### src/rtl/counter_updown_param_pkg.sv
// Shared mode encoding and helpers for the up/down/skip/load counter.
package counter_updown_param_pkg;

    typedef enum logic [1:0] {
        MODE_UP   = 2'b00,
        MODE_DN   = 2'b01,
        MODE_SKIP = 2'b10,
        MODE_LD   = 2'b11
    } mode_e;

    // Counting modes are everything except load; only they honour cin and flag boundaries.
    function automatic logic is_count_mode(input logic [1:0] m);
        return m != MODE_LD;
    endfunction

endpackage

### src/rtl/counter_step_alu.sv
// Combinational next-value and boundary detection for the counting modes.
module counter_step_alu
    import counter_updown_param_pkg::*;
#(
    parameter int WIDTH    = 32,
    parameter int STEP     = 3,
    parameter int SATURATE = 0
) (
    input  logic [WIDTH-1:0] Q,
    input  logic [1:0]       mode,
    output logic [WIDTH-1:0] next_q,
    output logic             at_bnd
);

    localparam logic [WIDTH:0] ONE_X  = (WIDTH+1)'(1);
    localparam logic [WIDTH:0] STEP_X = (WIDTH+1)'(STEP);

    logic [WIDTH:0] q_x;
    logic [WIDTH:0] res_x;

    assign q_x = {1'b0, Q};

    // One extra bit carries the carry/borrow: it is set exactly when the step
    // crosses all-ones (up) or goes below zero (down, skip with Q < STEP).
    always_comb begin
        res_x  = q_x;
        at_bnd = 1'b0;
        case (mode_e'(mode))
            MODE_UP:   res_x = q_x + ONE_X;
            MODE_DN:   res_x = q_x - ONE_X;
            MODE_SKIP: res_x = q_x - STEP_X;
            default:   res_x = q_x;
        endcase
        if (is_count_mode(mode))
            at_bnd = res_x[WIDTH];
        next_q = res_x[WIDTH-1:0];
        if (at_bnd && (SATURATE != 0))
            next_q = (mode_e'(mode) == MODE_UP) ? '1 : '0;
    end

endmodule

### src/rtl/counter_updown_param.sv
// Parametrised up/down/skip/load counter with wrap-or-saturate, cascade input
// and combinational terminal count for chaining.
module counter_updown_param
    import counter_updown_param_pkg::*;
#(
    parameter int WIDTH    = 32,
    parameter int STEP     = 3,
    parameter int SATURATE = 0
) (
    input  logic             clk,
    input  logic             reset,
    input  logic             enable,
    input  logic             cin,
    input  logic [1:0]       mode,
    input  logic [WIDTH-1:0] D,
    output logic [WIDTH-1:0] Q,
    output logic             rco,
    output logic             load,
    output logic             tc
);

    logic [WIDTH-1:0] next_q;
    logic             at_bnd;

    counter_step_alu #(
        .WIDTH    (WIDTH),
        .STEP     (STEP),
        .SATURATE (SATURATE)
    ) u_alu (
        .Q      (Q),
        .mode   (mode),
        .next_q (next_q),
        .at_bnd (at_bnd)
    );

    // Terminal count is the look-ahead of rco; the next stage's cin is driven from it.
    assign tc = enable & cin & is_count_mode(mode) & at_bnd;

    // Count register and one-cycle flags; flags clear every edge unless reasserted.
    always_ff @(posedge clk) begin
        if (reset) begin
            Q    <= '0;
            rco  <= 1'b0;
            load <= 1'b0;
        end else begin
            rco  <= 1'b0;
            load <= 1'b0;
            if (enable) begin
                if (!is_count_mode(mode)) begin
                    Q    <= D;
                    load <= 1'b1;
                end else if (cin) begin
                    Q   <= next_q;
                    rco <= at_bnd;
                end
            end
        end
    end

endmodule

### config.mk
export PLATFORM = asap7
export DESIGN_NAME = counter_updown_param
export DESIGN_NICKNAME = d
export VERILOG_FILES = /design/src/rtl/counter_updown_param_pkg.sv /design/src/rtl/counter_step_alu.sv /design/src/rtl/counter_updown_param.sv
export SDC_FILE = /design/constraint.sdc
export NUM_CORES = 1
export LEC_CHECK = 0
export BUFFER_PORTS_ARGS = -buffer_cell BUFx2_ASAP7_75t_R
export CORE_ASPECT_RATIO = 1.25
export CORE_MARGIN = 1.2
export CORE_UTILIZATION = 45
export CORNER = BC
export CTS_CLUSTER_DIAMETER = 15
export CTS_CLUSTER_SIZE = 40
export DETAILED_ROUTE_END_ITERATION = 16
export PLACE_DENSITY_LB_ADDON = 0.12
export SYNTH_ARGS = -nofsm -noshare
export SYNTH_HDL_FRONTEND = slang
export SYNTH_SLANG_ARGS = --single-unit
export TNS_END_PERCENT = 30
### constraint.sdc
# times in ps, capacitances in fF
create_clock -name clk -period 609 [get_ports clk]
set_input_delay 152.25 -clock clk [delete_from_list [all_inputs] [get_ports clk]]
set_output_delay 152.25 -clock clk [all_outputs]
set_load 2 [all_outputs]
After elaboration in Yosys (flattened, before gate mapping)
Index checks and enable logic that the tools add are counted.
{"block": "word_totals", "reg_bits": 34, "out_inout_bits": 35, "elab_cells": 26}
{"block": "op_classes", "n_addsub": 3, "eq_ne": 5, "mux": 5, "n_bitwise": 6, "n_reduce_logical": 4}
{"cell": "33-bit case mux with 3 select lines", "count": 1}
{"cell": "32-bit 2-to-1 mux", "count": 2}
{"cell": "32-bit by 1-bit adder with 33-bit output (second input constant)", "count": 1}
{"cell": "32-bit by 1-bit subtractor with 33-bit output (second input constant)", "count": 1}
{"cell": "32-bit by 2-bit subtractor with 33-bit output (second input constant)", "count": 1}
{"cell": "2-bit != test (second input constant)", "count": 2}
{"cell": "4-bit by 1-bit != test with 1-bit output (second input constant)", "count": 1}
{"cell": "4-bit OR reduction", "count": 1}
{"cell": "1-bit AND", "count": 3}
{"cell": "1-bit NOT", "count": 3}
{"cell": "3-bit AND reduction", "count": 1}
{"cell": "2-bit by 1-bit equality test with 1-bit output (second input constant)", "count": 1}
{"cell": "2-bit equality test (second input constant)", "count": 1}
{"cell": "2-bit zero test", "count": 1}
{"cell": "1-bit 2-to-1 mux", "count": 2}
{"cell": "2-bit OR reduction", "count": 1}

Longest topological paths before layout
Gate-level depths: netlist of run 1.
{"block": "logic_depth", "ltp_word": 4, "depth_mapped": 14}

Modules after synthesis
From an unflattened synthesis of run 1, not the netlist that was laid out.
{"block": "unflattened", "cells_unflattened": 689, "area_unflattened_um2": 73.206}
{"mod": "counter_step_alu", "n_inst": 1, "cells_per_inst": 462, "area_each_um2": 46.846, "seq_area_each_um2": 0.000}
{"mod": "counter_updown_param", "n_inst": 1, "cells_per_inst": 227, "area_each_um2": 26.361, "seq_area_each_um2": 9.914}

Worst setup path after synthesis of run 1
No wires, ideal clock.
{"block": "synth_timing", "kind": "input to output", "start": "in mode[1]", "end": "out tc", "arrival_ps": 390.7, "required_ps": 456.8, "setup_slack_ps": 66.1, "cell_stages": 13, "cell_sequence": "BUFx6f INVx1 AND2x2 FAx1 BUFx2 OA21x2 AO221x1 OA21x2 OA21x2 OAI22x1 XNOR2x2 OAI21x1 AND3x1"}
{"block": "synth_between", "elab_chain_cells": 4, "elab_cells_between_ends": 8, "classes_between": "3 x eq/ne; 2 x mux; 2 x bitwise; 1 x reduce/logical"}
{"element": "start, declared", "line_no": "counter_updown_param.sv:14", "rtl": "input logic [1:0] mode,"}
{"element": "2-bit equality test (tied with other cells)", "line_no": "counter_step_alu.sv:28", "rtl": "case (mode_e'(mode))"}
{"element": "33-bit case mux with 3 select lines", "line_no": "counter_step_alu.sv:28"}
{"element": "1-bit 2-to-1 mux", "line_no": "counter_step_alu.sv:34", "rtl": "if (is_count_mode(mode))"}
{"element": "1-bit AND (*)", "line_no": "counter_updown_param.sv:37", "rtl": "assign tc = enable & cin & is_count_mode(mode) & at_bnd;"}
{"element": "end, declared", "line_no": "counter_updown_param.sv:19", "rtl": "output logic tc"}
Mark *: on every way between the ends. The rest lies on a longest branch, timed or not.

Final worst setup path of run 1
Same ends and word-level chain as after synthesis.

==> results.md, run 1 <==
- Longest Clk Path Bufs: 2
- Final min period: about 570 ps
- Vias after detailed routing: about 5500
- Initial Util: 0.463
- Die Y: roughly 15 um
- Leak: approximately 40 nW
- Clock-pin transition on the worst setup and hold timing paths: 18 ps
- Yosys reg bits: 34
- First-pass GRT wire length: 2470 um
- Worst Setup SP: mode[1]
- MaxCap Viol Count: 0
- Status: completed
- Critical Path RT: approximately 460 ps
- Crit path DAT: about 420 ps
- Antenna-violating nets left: 0
- Total CTS buffers: 5
- Total Wirelength: ~1600 um
- GP Congestion: 0.588
- Worst skew pair latency: approximately 43 ps
- Vias in the first global route: ~5000
- Post-CTS Setup Bufs: 0
- DR WL/cell: around 2.4 um
- Yosys warnings: 1
- Fillcell total: 784
- Total GRT Usage: 0.0966
- Synth-to-layout area growth: 8.10%
- HP Class: reg -> reg
- Setup violation total in the final timing report: 0
- Most frequent cells in the layout: BUFx2, INVx1, AO21x1
- Synth Flop Type: DFFHQNx1
- Setup CP Type: in -> out
- Critical Path Start Type: input pin
- Die area: between 150 and 200 um2
- IO Pins: 73
- Die X: 12.8 um
- Largest net degree at the start of global routing: 38
- FF/Latch Area: around 10 um2
- DP HPWL: roughly 1200 um
- Row cnt: 47
- Nets: 620
- Routed vias/inst: 8.12
- Syn_nets: between 500 and 600
- Core ar.: ~130 um2
- Share of cells above drive strength 1: 0.337
- CP Capture Type: primary output
- DRC Markers: 0
- Async S/R FF share, synth: 0
- Count of hold-fix buffers inserted at cts: 0
- Count of pins over their slew limit: 0
- Tcrit/Tclk final: 0.938
- Number of clock sinks: 34
- Most common cell after layout, fill and taps aside: BUFx2
- Layout Utilization: 0.500
- Setup Skew: 2.69 ps
- Grt ovf: 0
- Setup TNS: 0 ps
- Reg2reg start: Q[0]
- Root Buffer: BUFx4
- Max VDD drop: about 1700 uV
- Fmax: roughly 1800 MHz
- Power per cell area: approximately 6800 nW/um2
- Cell variety after synth: 37
- Synth Cell Area: approximately 60 um2
- Seq/Total Area, Yosys: 0.164
- Cts repair resizes: 0
- Pre-antenna DRT Iters: 4
- Gate Count Post-Synth: between 500 and 600
- CTS tree: done
- Hold Startpoint: Q[1]
- RSZ-0062 raised after global routing: no
- Buffers on Ports: between 70 and 80
- CTS H-Tree Depth: 2
- Mapped Avg Cell Area: around 0.11 um2
- Slew @ Worst Pin: roughly 180 ps
- DR iter-0 viols: approximately 200
- Ant. Diodes: 0
- Max FO, Critical Path: 37
- Multi-input logic area: 42.6 um2
- Slew HR: 0.441
- Hold Fails Final Rpt: 0
==> final timing paths <==
check / slack [ps] / cells after the start / end
max reg2reg: 258 / 12 / Q[30]
max: 38 / 11 / tc
min: 56 / 1 / Q[1]
min reg2reg: 56 / 1 / Q[1]
==> metrics by stage <==
stage	power [mW]	setup WS, ps	hold WS [ps]	cells	instance area (um2)
2_1_floorplan	0.343	66.1	53.7	557	60.3
6_report	0.441	38.0	56.3	676	65.2
3_5_place_dp	0.373	41.6	54.9	668	64.2
5_1_grt	0.455	29.6	57.9	676	65.2
4_1_cts	0.441	39.8	55.8	676	65.2
3_3_place_gp	0.371	44.2	55.3	668	64.2
==> sequential cells by signal, indices dropped and copies added, names as in the netlist <==
name and count:
rco 1, Q 32, load 1
==> cell usage after synthesis (all sizes together) (6+ instances only) <==
master,number,area (um2)
OR2,9,0.787
OR3,38,3.32
AND4,34,3.48
AOI21,8,0.933
AO32,6,0.700
DFFHQN,34,9.91
AO221,11,1.60
AO21,49,4.29
OAI21,12,1.40
NAND2,28,2.45
OAI22,7,1.02
OR5,17,1.98
XNOR2,19,3.06
OR4,13,1.33
INV,61,2.67
AND3,24,2.10
BUF,66,5.06
OA211,20,2.33
AND2,16,1.40
NOR2,17,1.49
OA21,33,3.37
==> logic make-up after synthesis <==
family	after synthesis	synth area share
compound gates	170	0.326
buf+inv	127	0.128
xor+xnor	20	0.0537
fa+ha+maj	1	0.00339
flops	34	0.164
simple gates	205	0.325
==> metal layers <==
layer / vias to the layer above / GRT usage / wire length (um)
M7: - / 0 / 0
M2: 3014 / 0.212 / 588
M6: 0 / 0 / 0
M4: 43 / 0.0216 / 149
M1: 2072 / - / -
M3: 362 / 0.211 / 823
M5: 0 / 0.0176 / 33
==> cell type report <==
cell class                 instances  share of cell area
clock buffer                       8              0.0143
sequential                        34               0.152
timing repair buffer              83              0.0962
tap                               94              0.0421
multi-input combinational        396               0.654
inverter                          61              0.0409
==> worst max-delay path, stage by stage <==
cell,delay [ps]
BUFx2,19
XOR2x1,29
BUFx3,44
OR4x1,37
OA21x2,22
AO21x1,19
OAI22x1,13
XNOR2x2,28
OAI21x1,11
AND3x1,19
BUFx2,15
==> power by group <==
group | switching (mW) | internal [mW] | total (mW) | leakage [nW]
registers | 0.0275 | 0.0982 | 0.126 | 5.52
logic | 0.120 | 0.125 | 0.245 | 33.7
clock network | 0.0330 | 0.0368 | 0.0698 | 0.739
total | 0.180 | 0.260 | 0.441 | 40.0
Note: power is estimated with default switching activity, not from simulation.
==> inputs of run 2 (changes only) <==
--- a/config.mk
+++ b/config.mk
@@ -8,2 +8,3 @@
 export BUFFER_PORTS_ARGS = -buffer_cell BUFx2_ASAP7_75t_R
+export CAP_MARGIN = 5
 export CORE_ASPECT_RATIO = 1.25
@@ -16,2 +17,3 @@
 export PLACE_DENSITY_LB_ADDON = 0.12
+export REMOVE_ABC_BUFFERS = 1
 export SYNTH_ARGS = -nofsm -noshare
--- a/constraint.sdc
+++ b/constraint.sdc
@@ -4,2 +4,2 @@
 set_output_delay 152.25 -clock clk [all_outputs]
-set_load 2 [all_outputs]
+set_load 10 [all_outputs]
==> results.md, run 2 (synthesized netlist as in run 1, its figures left out) <==
- Status: completed (unchanged)
- IO Pins: 73 (unchanged)
- Vias in the first global route: 5051 (was 4985)
- Crit path DAT: 428 ps (was 419 ps)
- Count of pins over their slew limit: 0 (unchanged)
- CTS tree: done (unchanged)
- Total Wirelength: 1600 um (was 1590 um)
- HP Class: reg -> reg (unchanged)
- Longest Clk Path Bufs: 2 (unchanged)
- DRC Markers: 0 (unchanged)
- Count of hold-fix buffers inserted at cts: 0 (unchanged)
- Share of cells above drive strength 1: 0.336 (was 0.337)
- Leak: 39.8 nW (was 40.0 nW)
- CP Buf/Inv Count: 3 (unchanged)
- Hold Fails Final Rpt: 0 (unchanged)
- Switching share of power: 0.452 (was 0.409)
- Slew HR: 0.365 (was 0.441)
- Max FO, Critical Path: 9 (was 37)
- Core ar.: 130 um2 (unchanged)
- Worst path cell trace: BUFx2, XOR2x1, BUFx3, OR3x1, AO221x1, OA21x2, OA21x2, OAI22x1, XNOR2x2, OAI21x1, AND3x1, BUFx2 (was BUFx2, XOR2x1, BUFx3, OR4x1, OA21x2, AO21x1, OAI22x1, XNOR2x2, OAI21x1, AND3x1, BUFx2)
- Number of clock sinks: 34 (unchanged)
- Comb pwr share: 0.603 (was 0.556)
- Clock-pin transition on the worst setup and hold timing paths: 16 ps (was 18 ps)
- R2R setup slack: 253 ps (was 258 ps)
- DP HPWL: 1150 um (was 1160 um)
- Critical Path Start Type: input pin (unchanged)
- Ant. Diodes: 0 (unchanged)
- Post-CTS Setup Bufs: 0 (unchanged)
- DR WL/cell: 2.37 um (was 2.36 um)
- Top reg by flops: Q (unchanged)
- Crit path max-delay family: compound AO/OA/AOI/OAI gates (was buffers and inverters)
- MaxCap Viol Count: 0 (unchanged)
- CTS H-Tree Depth: 2 (unchanged)
- Most frequent cells in the layout: BUFx2, INVx1, AO21x1 (unchanged)
- Fillcell total: 775 (was 784)
- Die X: 12.8 um (unchanged)
- Setup TNS: 0 ps (unchanged)
- Pre-antenna DRT Iters: 4 (unchanged)
- Final non-filler cell area: 64.9 um2 (was 65.2 um2)
- DR iter-0 viols: 192 (was 195)
- Largest net degree at the start of global routing: 34 (was 38)
- Routed vias/inst: 8.02 (was 8.12)
- Most common cell after layout, fill and taps aside: BUFx2 (unchanged)
- Number of flip-flops under the largest register name: 32 (unchanged)
- Crit path largest cell delay: 32 ps (was 44 ps)
- Setup violation total in the final timing report: 0 (unchanged)
- Sequential Power Share: 0.278 (was 0.285)
- Setup Skew: 2.95 ps (was 2.69 ps)
- Critical Path RT: 457 ps (about the same)
- Row cnt: 47 (unchanged)
- Top Registers: Q x32, load x1, rco x1 (unchanged)
- Buffers on Ports: 72 (unchanged)
- First-pass GRT wire length: 2520 um (was 2470 um)
- Internal power: 0.248 mW (was 0.260 mW)
- Clock Power Share: 0.120 (was 0.158)
- Nets: 620 (unchanged)
- Fmax: 1720 MHz (was 1750 MHz)
- Die Y: 15.3 um (unchanged)
- Setup CP Type: in -> out (unchanged)
- Slew @ Worst Pin: 203 ps (was 179 ps)
- Initial Util: 0.463 (unchanged)
- CP Capture Type: primary output (unchanged)
- Net Switching: 0.205 mW (was 0.180 mW)
- CP max-delay cell: XOR2x1 (was BUFx3)
- Worst skew pair latency: 44 ps (was 43 ps)
- DP Area: 64.3 um2 (was 64.2 um2)
- Root Buffer: BUFx4 (unchanged)
- Synth-to-layout area growth: 7.74% (was 8.10%)
- Vias after detailed routing: 5414 (was 5491)
- Tcrit/Tclk final: 0.952 (was 0.938)
- Power per cell area: 6970 nW/um2 (was 6760 nW/um2)
- Antenna-violating nets left: 0 (unchanged)
- GP Congestion: 0.598 (was 0.588)
- Final min period: 580 ps (was 571 ps)
- Total CTS buffers: 5 (unchanged)
- Cts repair resizes: 0 (unchanged)
- Max VDD drop: 1640 uV (was 1710 uV)
- Die area: 196 um2 (unchanged)
- Total GRT Usage: 0.0984 (was 0.0966)
- Grt ovf: 0 (unchanged)
- RSZ-0062 raised after global routing: no (unchanged)
-- run 2: area by class of cell --
class | instances | area (um2) | area share
sequential | 34 | 9.91 | 0.153
tap | 94 | 2.74 | 0.0422
multi-input combinational | 396 | 42.6 | 0.656
timing repair buffer | 83 | 6.33 | 0.0974
clock buffer | 7 | 0.656 | 0.0101
inverter | 61 | 2.67 | 0.0411
-- run 2: through the flow --
step           utilization  hold slack, ps  std cells  setup slack [ps]  total power [mW]
6_report             0.499            57.4        675              29.0             0.453
5_1_grt              0.499            61.1        675              21.2             0.467
4_1_cts              0.499            56.5        675              31.2             0.453
3_5_place_dp         0.494            55.9        668              31.6             0.400
3_3_place_gp         0.494            56.3        668              35.3             0.398
2_1_floorplan            -            51.8        491             -5.71             0.357
-- run 2: power groups by stage --
stage               clock [mW]  sequential, mW  combinational [mW]
finish                  0.0542           0.126               0.273
detailed placement           0           0.128               0.271
global placement             0           0.128               0.270
global route            0.0577           0.127               0.283
floorplan                    0           0.123               0.234
CTS                     0.0549           0.125               0.272
-- run 2: worst paths after layout --
path            from     to  cells after the start
max          mode[0]     tc                     12
max reg2reg     Q[0]  Q[30]                     12
min reg2reg     Q[1]   Q[1]                      1
min             Q[1]   Q[1]                      1
-- run 2: worst reg2reg max path, delay by kind of cell, from the launching register on --
kind	cells	stage delay (ps)
fa+ha+maj	1	30
buf+inv	2	55
compound gates	6	135
flops	1	62
simple gates	3	67
-- run 2: metal layers --
layer / GRT usage / up-vias / wire length, um
M7: 0 / - / 0
M6: 0 / 0 / 0
M5: 0.0233 / 0 / 48
M4: 0.0232 / 50 / 101
M3: 0.218 / 287 / 834
M2: 0.208 / 3004 / 612
M1: - / 2073 / -
==> inputs of run 3 (changes only) <==
- BUFFER_PORTS_ARGS: -buffer_cell BUFx2_ASAP7_75t_R -> not set
- CORE_UTILIZATION: 45 -> 31
- DONT_BUFFER_PORTS: not set -> 1
==> results.md, run 3 (synthesized netlist as in run 1, its figures left out) <==
- Hold Fails Final Rpt: 0 (unchanged)
- IO Pins: 73 (unchanged)
- Slew @ Worst Pin: 168 ps (was 203 ps)
- Core ar.: 191 um2 (was 130 um2)
- Worst path cell trace: XOR2x1, BUFx3, NAND2x1, AO221x1, OA21x2, OA21x2, OAI22x1, XNOR2x2, OAI21x1, AND3x1, BUFx6f (was BUFx2, XOR2x1, BUFx3, OR3x1, AO221x1, OA21x2, OA21x2, OAI22x1, XNOR2x2, OAI21x1, AND3x1, BUFx2)
- Final std cells w/o fill: 624 (was 675)
- Setup violation total in the final timing report: 0 (unchanged)
- DP HPWL: 1260 um (was 1150 um)
- CTS tree: done (unchanged)
- Post-CTS Setup Bufs: 0 (unchanged)
- Setup CP Type: in -> out (unchanged)
- Comb pwr share: 0.556 (was 0.603)
- Antenna-violating nets left: 0 (unchanged)
- Total Wirelength: 1720 um (was 1600 um)
- Setup Skew: 3.58 ps (was 2.95 ps)
- Grt ovf: 0 (unchanged)
- Number of clock sinks: 34 (unchanged)
- Cell total after placement: 616 (was 668)
- Wl on M2: 674 um (was 612 um)
- Die X: 14.9 um (was 12.8 um)
- Net Switching: 0.205 mW (about the same)
- Leak: 36.7 nW (was 39.8 nW)
- Clock Power Share: 0.171 (was 0.120)
- GRT M4 Usage: 0.0220 (was 0.0232)
- Sequential Power Share: 0.273 (was 0.278)
- Max VDD drop: 1790 uV (was 1640 uV)
- M2 Use GR: 0.162 (was 0.208)
- Internal power: 0.255 mW (was 0.248 mW)
- Critical Path RT: 457 ps (about the same)
- Top Registers: Q x32, load x1, rco x1 (unchanged)
- M3 Resource Use GR: 0.160 (was 0.218)
- Total GRT Usage: 0.0759 (was 0.0984)
- Power per cell area: 7580 nW/um2 (was 6970 nW/um2)
- Fmax: 1760 MHz (was 1720 MHz)
- RSZ-0062 raised after global routing: no (unchanged)
- Root Buffer: BUFx4 (unchanged)
- DR iter-0 viols: 140 (was 192)
- Switching share of power: 0.445 (was 0.452)
- Longest Clk Path Bufs: 2 (unchanged)
- Share of cells above drive strength 1: 0.243 (was 0.336)
- Count of hold-fix buffers inserted at cts: 0 (unchanged)
- Status: completed (unchanged)
- Count of pins over their slew limit: 0 (unchanged)
- CTS H-Tree Depth: 2 (unchanged)
- Critical Path Start Type: input pin (unchanged)
- Vias in the first global route: 4600 (was 5051)
- Number of flip-flops under the largest register name: 32 (unchanged)
- Initial Util: 0.315 (was 0.463)
- M3 WL: 850 um (was 834 um)
- Clock-pin transition on the worst setup and hold timing paths: 21 ps (was 16 ps)
- Nets: 548 (was 620)
- Row cnt: 57 (was 47)
- Ant. Diodes: 0 (unchanged)
- Crit path largest cell delay: 51 ps (was 32 ps)
- Die area: 268 um2 (was 196 um2)
- Routed vias/inst: 8.18 (was 8.02)
- Post-place setup slack: 42.8 ps (was 31.6 ps)
- Top reg by flops: Q (unchanged)
- Cts repair resizes: 0 (unchanged)
- Tcrit/Tclk final: 0.934 (was 0.952)
- First-pass GRT wire length: 2590 um (was 2520 um)
- Crit path DAT: 417 ps (was 428 ps)
- Die Y: 18.0 um (was 15.3 um)
- CP max-delay cell: XOR2x1 (unchanged)
- Slew HR: 0.474 (was 0.365)
- Total CTS buffers: 5 (unchanged)
- Largest net degree at the start of global routing: 30 (was 34)
- HP Class: reg -> reg (unchanged)
- Total power: 0.460 mW (was 0.453 mW)
- CP Capture Type: primary output (unchanged)
- Pre-antenna DRT Iters: 4 (unchanged)
- Setup TNS: 0 ps (unchanged)
- Vias after detailed routing: 5105 (was 5414)
- GP Congestion: 0.536 (was 0.598)
- Most frequent cells in the layout: INVx1, AO21x1, OR3x1 (was BUFx2, INVx1, AO21x1)
- Most common cell on crit path: OA21x2
- Most common cell after layout, fill and taps aside: INVx1 (was BUFx2)
- Synth-to-layout area growth: 0.653% (was 7.74%)
- MaxCap Viol Count: 0 (unchanged)
- Max FO, Critical Path: 19 (was 9)
- Worst setup margin: 40.2 ps (was 29.0 ps)
- Worst skew pair latency: 45 ps (was 44 ps)
- Final min period: 569 ps (was 580 ps)
- Buffers on Ports: 0 (was 72)
- Wire length on M4: 122 um (was 101 um)
- Top Usage Layer GRT: M2 (was M3)
- DRC Markers: 0 (unchanged)
- DR WL/cell: 2.76 um (was 2.37 um)
==> run 3: changes by cell type in the layout (fill, tap and decap cells not counted), sizes merged <==
cell,previous run,this run
BUF,90,18
INV,61,62
==> run 3: layout make-up <==
class                           instances  area (um2)
Clock buffer                            7       0.977
Clock inverter                          1      0.0729
Fill cell                             956         130
Inverter                               61        2.67
Multi-Input combinational cell        396        42.6
Sequential cell                        34        9.91
Tap cell                              114        3.32
Timing Repair Buffer                   11        1.08
==> run 3: stage by stage <==
step                instance area (um2)   util  hold WS, ps
floorplan                          55.2      -         51.8
global placement                   59.6  0.312         55.1
detailed placement                 59.6  0.312         55.6
CTS                                60.7  0.317         56.6
global route                       60.7  0.317         60.5
finish                             60.7  0.317         56.9
==> run 3: path summary, 6_finish.rpt <==
path / slack (ps) / end / depth (start not counted) / from
max: 40 / tc / 11 / mode[0]
min: 57 / Q[1] / 1 / Q[1]
max reg2reg: 222 / Q[30] / 12 / Q[1]
min reg2reg: 57 / Q[1] / 1 / Q[1]
==> run 3: layer usage <==
metal / vias up / part of all wire
M1: 1928 / -
M2: 2861 / 0.39
M3: 266 / 0.49
M4: 46 / 0.071
M5: 2 / 0.042
M6: 2 / 0
M7: - / 0
==> run 3: power by group through the flow <==
| stage | logic (mW) | registers, mW | clock network (mW) |
|---|---|---|---|
| 4_1_cts | 0.256 | 0.126 | 0.0797 |
| 5_1_grt | 0.266 | 0.127 | 0.0824 |
| 3_3_place_gp | 0.254 | 0.129 | 0 |
| 6_report | 0.256 | 0.126 | 0.0786 |
| 3_5_place_dp | 0.255 | 0.129 | 0 |
| 2_1_floorplan | 0.234 | 0.123 | 0 |
==> run 3: critical path: cells and delay by family <==
family | cells | cell delay (ps)
buffers and inverters | 2 | 48
XOR/XNOR | 2 | 79
AND/OR/NAND/NOR | 2 | 28
AO/OA/AOI/OAI | 5 | 95
